==> src/rtl/ace_ccu_snoop_resp_collector.sv <==
// ace_ccu_snoop_resp_collector
//   Collects the snoop response for one outstanding snoop at a time: accepts the
//   CR response, forwards an optional CD burst to the CCU data path without
//   buffering, and then presents one summary result that the CCU FSM uses to
//   choose between cache-to-cache data and a memory fetch.
//
// Ports
//   clk, rst_n                    clock; asynchronous reset, asserted high
//   cmd_valid_i/ready_o/len_i     snoop issued, with expected CD beats minus one
//   cr_valid_i/ready_o/resp_i     snoop response {WasUnique,IsShared,PassDirty,Error,DataTransfer}
//   cd_valid_i/ready_o/data_i/last_i    snoop data beat from the interconnect
//   data_valid_o/ready_i/o/last_o       forwarded data beat to the CCU data path
//   res_valid_o/ready_i           summary handshake
//   res_data_o/dirty_o/shared_o/err_o   summary flags
//
// state     | meaning
// ----------+---------------------------------------------------------------
// IDLE      | no snoop outstanding, accepts cmd
// WAIT_CR   | snoop issued, waiting for the CR response
// DATA      | CR said DataTransfer, passing CD beats through until cd_last
// RESULT    | summary presented until accepted

module ace_ccu_snoop_resp_collector #(
    parameter int DataWidth = 64,
    parameter int LenWidth  = 8
) (
    input  logic                 clk,
    input  logic                 rst_n,
    input  logic                 cmd_valid_i,
    output logic                 cmd_ready_o,
    input  logic [LenWidth-1:0]  cmd_len_i,
    input  logic                 cr_valid_i,
    output logic                 cr_ready_o,
    input  logic [4:0]           cr_resp_i,
    input  logic                 cd_valid_i,
    output logic                 cd_ready_o,
    input  logic [DataWidth-1:0] cd_data_i,
    input  logic                 cd_last_i,
    output logic                 data_valid_o,
    input  logic                 data_ready_i,
    output logic [DataWidth-1:0] data_o,
    output logic                 data_last_o,
    output logic                 res_valid_o,
    input  logic                 res_ready_i,
    output logic                 res_data_o,
    output logic                 res_dirty_o,
    output logic                 res_shared_o,
    output logic                 res_err_o
);

    localparam logic [1:0] ST_IDLE    = 2'd0;
    localparam logic [1:0] ST_WAIT_CR = 2'd1;
    localparam logic [1:0] ST_DATA    = 2'd2;
    localparam logic [1:0] ST_RESULT  = 2'd3;

    localparam logic [LenWidth:0] CntMax = '1;
    localparam logic [LenWidth:0] CntOne = {{LenWidth{1'b0}}, 1'b1};

    logic [1:0]          state_q;
    logic [LenWidth-1:0] len_q;
    logic [4:0]          res_q;
    logic [LenWidth:0]   cnt_q;
    logic                len_err_q;

    logic in_idle, in_wait_cr, in_data, in_result;
    logic cd_hs;
    logic unused_was_unique;

    assign in_idle    = (state_q == ST_IDLE);
    assign in_wait_cr = (state_q == ST_WAIT_CR);
    assign in_data    = (state_q == ST_DATA);
    assign in_result  = (state_q == ST_RESULT);

    // The state register already sits in IDLE during reset; the extra rst_n term
    // keeps cmd_ready low until reset is actually released.
    assign cmd_ready_o  = in_idle & ~rst_n;
    assign cr_ready_o   = in_wait_cr;

    // Pure pass-through in DATA. Payload is gated so nothing leaks outside the burst.
    assign cd_ready_o   = in_data & data_ready_i;
    assign data_valid_o = in_data & cd_valid_i;
    assign data_o       = in_data ? cd_data_i : '0;
    assign data_last_o  = in_data & cd_last_i;
    assign cd_hs        = in_data & cd_valid_i & data_ready_i;

    assign res_valid_o  = in_result;
    assign res_data_o   = in_result & res_q[0];
    assign res_dirty_o  = in_result & res_q[2];
    assign res_shared_o = in_result & res_q[3];
    assign res_err_o    = in_result & (res_q[1] | len_err_q);

    // WasUnique is captured with the rest of the response but not summarised.
    assign unused_was_unique = res_q[4];

    always_ff @(posedge clk or posedge rst_n) begin
        if (rst_n) begin
            state_q   <= ST_IDLE;
            len_q     <= '0;
            res_q     <= '0;
            cnt_q     <= '0;
            len_err_q <= 1'b0;
        end else begin
            case (state_q)
                ST_IDLE: begin
                    if (cmd_valid_i) begin
                        len_q     <= cmd_len_i;
                        res_q     <= '0;
                        len_err_q <= 1'b0;
                        state_q   <= ST_WAIT_CR;
                    end
                end
                ST_WAIT_CR: begin
                    if (cr_valid_i) begin
                        res_q   <= cr_resp_i;
                        cnt_q   <= '0;
                        state_q <= cr_resp_i[0] ? ST_DATA : ST_RESULT;
                    end
                end
                ST_DATA: begin
                    if (cd_hs) begin
                        if (cnt_q != CntMax) begin
                            cnt_q <= cnt_q + CntOne;
                        end
                        // Compare against the count before this beat: len is beats-1.
                        if (cd_last_i) begin
                            len_err_q <= (cnt_q != {1'b0, len_q});
                            state_q   <= ST_RESULT;
                        end
                    end
                end
                ST_RESULT: begin
                    if (res_ready_i) begin
                        state_q <= ST_IDLE;
                    end
                end
                default: state_q <= ST_IDLE;
            endcase
        end
    end

endmodule
==> config.mk <==
export PLATFORM = asap7
export DESIGN_NAME = ace_ccu_snoop_resp_collector
export DESIGN_NICKNAME = d
export VERILOG_FILES = /design/src/rtl/ace_ccu_snoop_resp_collector.sv
export SDC_FILE = /design/constraint.sdc
export NUM_CORES = 1
export LEC_CHECK = 0
export BUFFER_PORTS_ARGS = -buffer_cell BUFx2_ASAP7_75t_R
export CAP_MARGIN = 0
export CORE_UTILIZATION = 47
export CORNER = BC
export DETAILED_ROUTE_END_ITERATION = 10
export PLACE_DENSITY_LB_ADDON = 0.25
export SYNTH_ARGS = -nofsm -noshare
export SYNTH_HDL_FRONTEND = slang
export SYNTH_SLANG_ARGS = --single-unit
==> constraint.sdc <==
# times in ps, capacitances in fF
create_clock -name clk -period 450 [get_ports clk]
set_clock_uncertainty 15 [all_clocks]
set_input_delay 45 -clock clk [delete_from_list [all_inputs] [get_ports clk]]
set_output_delay 45 -clock clk [all_outputs]
set_load 2 [all_outputs]
==> results.md, run 1 <==
* M2 Track Usage GR at 22.1%
* Mapped Cells at 229
* Worst Hold Class: primary input to flop
* GP Congestion at 0.581
* Initial DRC Count at 130
* Via count at 2888
* Row Count at 28
* Hold buffer count at CTS at 0
* Fillers at 337
* Largest net degree at the start of global routing at 75
* Length of routed wiring on M2 at 292 um
* Critical Path AT at 267 ps
* Layout area overhead at 45.1%
* Number of diodes at 0
* Post-Syn Area at 28.4 sq um
* Yosys top cell area share at 32.0%
* Num CTS Buffers at 3
* Outcome: complete, no violations
* Share of post-route cells with drive strength above 1 at 51.4%
* Critical Path Start Type: flop
* Post-synth top area cell: DFFASRHQNx1
* CTS tree: built
* Total Power at 0.561 mW
* CP max FO at 51
* Die W at 9.78 um
* H-tree depth at 1
* Area contributors post-synth: DFFASRHQNx1 32%, AND3x1 22%, NAND2x1 5.5%, BUFx2 5.4%, XOR2x2 4.5%
* Drt pass-1 iters at 3
* Commonest non-fill, non-tap cell in the layout: BUFx2
* I/O pins at 159
* Grt peak-use layer: M2
* CTS Sinks at 24
* CP Capture Type: primary output
* #FFs+latches synth at 24
* Finished Core Util at 70.6%
* CTS Buffer Depth at 2
* Total number of yosys warnings at 1
* Worst vdd ir at 3540 uV
* M3 Use GR at 18.0%
* Initial core utilization at 48.7%
* M4 GRT Util at 4.27%
* Core ar. at 58.4 sq um
* Slew Limit Fails at 0
* Worst Path Required at 390 ps
* Endpoints failing setup at 0
* Clk pin slew, worst setup/hold paths at 30 ps
* Most frequent cells in the layout: 160 x BUFx2, 72 x AND3x1, 24 x DFFASRHQNx1, 24 x TIEHIx1, 18 x NAND2x1
* Avg Vias per Cell at 6.46
* Min cycle time layout at 327 ps
* Grt ovf at 0
* Setup TNS at 0 ps
* R2R Setup Slk at 168 ps
* DR WL/cell at 1.82 um
* Max_slew headroom at 52.9%
* RSZ-0062 raised after global routing: false
* Post-DP HPWL at 661 um
* Routed length on M3 at 367 um
* Total leakage power at 23.3 nW
* Die footprint at 95.6 sq um
* Kind of critical path: flop to primary output
* Max Fclk at 3.06 GHz
* Detail Route M4 WL at 105 um
* Die Span Y at 9.78 um
* Cell variety after synth at 31
* Post-Syn Area per Cell at 0.124 sq um
* Drt drc at 0
* First-pass GRT wire length at 1240 um
* Detailed Route WL at 813 um
* Clock Latency Late Sink at 37 ps
* Final Non-Filler Cells at 447
* Sequential share of the synthesized area at 32.0%
* Least-Margin Pin Slew at 151 ps
* Vias in the first global route at 2515
* PwrDens at 13600 nW/um^2
* Post-CTS sizing at 0
* GRT Overall Usage at 9.86%
* Root Buffer: BUFx2
* Max-cap viol count at 0
* Nets at 477
* Crit share post-route at 72.7%
* Placed cell count at 443
* ANT nets after route at 0
* Hold Violations, Final at 0
* Post-CTS Setup Inserts at 0
* Port buffer count at 157
[power breakdown]
part           switching, mW  internal (mW)
Sequential            0.0295          0.105
Clock                 0.0240         0.0191
Combinational          0.201          0.183
[through the flow]
stage,area (sq um),setup slack [ps],hold slack (ps)
detailed placement,40.8,171,28.3
global placement,40.8,172,28.1
floorplan,29.4,241,25.2
global route,41.2,115,2.03
finish,41.2,123,4.26
CTS,41.2,128,3.46
[worst paths after layout]
path	cells past startpoint	to	from
worst max-delay path	4	data_last_o	state_q[1]
worst min-delay path	2	len_q[4]	cmd_len_i[4]
worst max register to register	4	res_q[0]	state_q[1]
worst min register to register	1	cnt_q[7]	cnt_q[7]
max in group asynchronous	2	cnt_q[6]	rst_n
min in group asynchronous	2	len_q[6]	rst_n
[registers in the layout, indices dropped and copies added, names as in the netlist]
register,flops
cnt_q,9
len_err_q,1
len_q,8
res_q,4
state_q,2
[metal layers]
| metal | part of all wire [%] | up-vias |
|---|---|---|
| M4 | 13 | 67 |
| M6 | 0 | 0 |
| M2 | 36 | 1478 |
| M5 | 5.8 | 0 |
| M7 | 0 | - |
| M3 | 45 | 238 |
| M1 | - | 1105 |
[cell usage after synthesis, drive strengths merged]
| cell type | number |
|---|---|
| AND3 | 72 |
| AO32 | 5 |
| AND2 | 6 |
| AO31 | 1 |
| OAI22 | 5 |
| TIEHI | 1 |
| AO21 | 6 |
| NOR2 | 6 |
| OA22 | 1 |
| OR2 | 2 |
| BUF | 24 |
| OR5 | 1 |
| OA21 | 10 |
| DFFASRHQN | 24 |
| OA221 | 2 |
| OA31 | 1 |
| OAI21 | 1 |
| OR4 | 6 |
| AND4 | 1 |
| NAND2 | 18 |
| AOI22 | 1 |
| NOR3 | 1 |
| INV | 16 |
| XOR2 | 8 |
| OA211 | 3 |
| OR3 | 6 |
| AOI211 | 1 |
[kinds of logic after synthesis]
family / after synthesis / share of synthesized area, %
xor gates and xnor gates: 8 / 4.52
AOI/OAI and AO/OA: 37 / 16.6
buffers and inverters: 40 / 9.18
and+or+nand+nor: 119 / 37.6
DFF: 24 / 32.0
other: 1 / 0.154
[worst max-delay path, stage by stage (launching register included)]
cell         delay (ps)
DFFASRHQNx1          68
INVx1                69
BUFx6f               40
AND3x1               24
BUFx2                16
[area by class of cell]
cell class                 count  area [sq um]  area share, %
sequential                    24          9.10           22.1
multi-input combinational    164          16.7           40.4
clock buffer                   4         0.394          0.955
tie                           24          1.05           2.55
tap                           56          1.63           3.96
timing repair buffer         159          11.7           28.3
inverter                      16         0.700           1.70
No activity file was read; power rests on OpenSTA's default activity.
==> inputs of run 2 (changes only) <==
--- a/config.mk
+++ b/config.mk
@@ -5,9 +5,10 @@
 export SDC_FILE = /design/constraint.sdc
 export NUM_CORES = 1
 export LEC_CHECK = 0
+export ABC_AREA = 1
 export BUFFER_PORTS_ARGS = -buffer_cell BUFx2_ASAP7_75t_R
 export CAP_MARGIN = 0
-export CORE_UTILIZATION = 47
+export CORE_UTILIZATION = 45
 export CORNER = BC
 export DETAILED_ROUTE_END_ITERATION = 10
 export PLACE_DENSITY_LB_ADDON = 0.25
==> constraint.sdc (replaced) <==
# times in ps, capacitances in fF
create_clock -name clk -period 305 [get_ports clk]
set_clock_uncertainty 15 [all_clocks]
set_input_delay 30.5 -clock clk [delete_from_list [all_inputs] [get_ports clk]]
set_output_delay 30.5 -clock clk [all_outputs]
set_load 2 [all_outputs]
==> run 2 against run 1 <==
  * Global-route usage is 0.32 points lower
  * Sequential power is 43% higher
  * Cell area is 11% higher
  * Core utilization is 1.9 points lower
==> results.md, run 2 <==
* Hold Slack at 6.25 ps
* Number of diodes at 0
* Row Count at 30
* Port buffer count at 157
* Clock Latency Late Sink at 37 ps
* Detailed Route WL at 863 um
* Post-synth top area cell: DFFASRHQNx1
* Share of post-route cells with drive strength above 1 at 48.0%
* Sequential share of the synthesized area at 29.7%
* Cell variety after synth at 24
* Grt ovf at 0
* Worst Path Required at 260 ps
* Least-Margin Pin Slew at 75.5 ps
* H-tree depth at 1
* GP Congestion at 0.546
* Largest registers: cnt_q: 9 flops, len_q: 8 flops, res_q: 4 flops
* Num CTS Buffers at 3
* Nets at 534
* Area contributors post-synth: DFFASRHQNx1 30%, AND3x1 20%, OAI21x1 9.1%, NOR2x1 6.6%, NAND2x1 4.6%
* Worst path cell trace: BUFx6f, NAND2x2, NOR2x1, BUFx2
* I/O pins at 159
* ANT nets after route at 0
* Pre-CTS setup slack at 75.4 ps
* CP max FO at 75
* Post-route cell area at 45.7 sq um
* Hold Violations, Final at 0
* Slowest-stage cell, CP: DFFASRHQNx1
* CP Capture Type: primary output
* Fillers at 376
* Total leakage power at 25.4 nW
* Drt pass-1 iters at 5
* First-pass GRT wire length at 1280 um
* Critical Path Start Type: flop
* Setup TNS at 0 ps
* Root Buffer: BUFx2
* Worst vdd ir at 5590 uV
* Min cycle time layout at 249 ps
* GRT Overall Usage at 9.54%
* Drt drc at 0
* Kind of critical path: flop to primary output
* Vias in the first global route at 2769
* Commonest non-fill, non-tap cell in the layout: BUFx2
* Max Fclk at 4.01 GHz
* Ys flop type: DFFASRHQNx1
* Post-DP HPWL at 688 um
* Area after DPL at 43.8 sq um
* Outcome: complete, no violations
* Finished Core Util at 68.8%
* Endpoints failing setup at 0
* Die W at 10.3 um
* Mapped Cells at 256
* #FFs+latches synth at 24
* Crit share post-route at 81.8%
* Avg Vias per Cell at 5.89
* Largest Register: cnt_q
* Critical path's largest stage delay at 52 ps
* CTS tree: built
* Layout area overhead at 49.1%
* Post-Syn Area at 30.6 sq um
* Worst Hold Class: primary input to asynchronous set/reset pin
* Most frequent cells in the layout: 182 x BUFx2, 69 x AND3x1, 25 x INVx1
* PwrDens at 19400 nW/um^2
* RSZ-0062 raised after global routing: false
* Via count at 2990
* Max-cap viol count at 0
* Largest net degree at the start of global routing at 76
* Synth cell count leaders: 69 x AND3x1, 25 x INVx1, 24 x DFFASRHQNx1, 24 x OAI21x1, 23 x NOR2x1
* CTS Sinks at 24
* Post-CTS Setup Inserts at 0
* CTS Buffer Depth at 2
* Initial core utilization at 46.1%
* DR WL/cell at 1.70 um
* Total number of yosys warnings at 1
* Clk pin slew, worst setup/hold paths at 32 ps
* Most common cell in the netlist: AND3x1
* Yosys top cell area share at 29.7%
* Die Span Y at 10.3 um
* FFs w/ async S/R, synth at 100%
* Core ar. at 66.5 sq um
* Post-Syn Area per Cell at 0.120 sq um
* Initial DRC Count at 132
* Slew Limit Fails at 0
* Number of flip-flops in the largest register at 9
* Setup WS post-layout at 55.5 ps
* Critical Path AT at 204 ps
* Die footprint at 105 sq um
* Max_slew headroom at 76.4%
==> run 2: changes by cell type after synthesis, sizes merged, moves of 5 or more <==
cell / before / now
OAI21: 1 / 24
NOR2: 6 / 25
INV: 16 / 27
OA21: 10 / 2
AO21: 6 / 11
AO32: 5 / 0
BUF: 24 / 19
NAND3: 0 / 5
OAI22: 5 / 0
OR3: 6 / 1
XNOR2: 0 / 5
==> run 2: worst paths after layout <==
kind                               from          end  slack [ps]  depth (start not counted)
max in group asynchronous         rst_n     cnt_q[6]         250                          4
hold / removal                    rst_n     res_q[2]           6                          4
hold reg to reg                res_q[0]     res_q[0]          24                          1
setup / recovery             state_q[0]  data_last_o          56                          4
min in group clk           cr_resp_i[1]     res_q[1]           7                          5
setup reg to reg             state_q[1]     cnt_q[7]          69                          6
==> run 2: layout make-up <==
type	instances	area, sq um	share of cell area [%]
multi-input cells	185	18.7	40.9
repair buffers	184	13.5	29.6
flip-flops and latches	24	9.10	19.9
well taps	60	1.75	3.83
inverters	27	1.27	2.78
tie cells	24	1.05	2.30
clock buffers	3	0.219	0.478
clock inverters	1	0.0729	0.159
==> run 2: routing by layer <==
metal  track usage, %  part of all wire (%)  vias to the layer above  wire length, um
M1                  -                     -                     1208                -
M2               19.2                    30                     1484              260
M3               19.8                    46                      211              394
M4               3.50                    15                       87              130
M5               3.89                   9.0                        0               78
M6                  0                     0                        0                0
M7                  0                     0                        -                0
==> run 2: logic make-up after synthesis <==
kind of cell | after synthesis | synth area share, %
buffers and inverters | 46 | 9.13
other | 1 | 0.143
AO/OA/AOI/OAI | 41 | 14.7
flip-flops | 24 | 29.7
XOR/XNOR | 11 | 5.76
AND/OR/NAND/NOR | 133 | 40.6
==> run 2: worst max-delay path, delay by kind of cell (launching register included) <==
family                 cells  cell delay [ps]
buffers and inverters      2               55
AND/OR/NAND/NOR            2               49
flip-flops                 1               52
==> run 2: through the flow <==
stage / power (mW) / std cells
2_1_floorplan: 0.703 / 279
3_3_place_gp: 0.825 / 482
3_5_place_dp: 0.830 / 482
4_1_cts: 0.889 / 508
5_1_grt: 0.923 / 508
6_report: 0.886 / 508
==> run 2: report_power, final <==
part	total, mW	leakage [nW]	internal [mW]	switching, mW
clock network	0.0528	0.179	0.0154	0.0374
registers	0.191	2.59	0.153	0.0377
logic	0.643	22.6	0.279	0.363
==> run 2: timing repair <==
action / CTS / global route
endpoints found under the setup margin: 0 / 0
hold endpoints to repair: 38 / 0
hold buffers: 22 / 0
resized for setup: 0 / 0
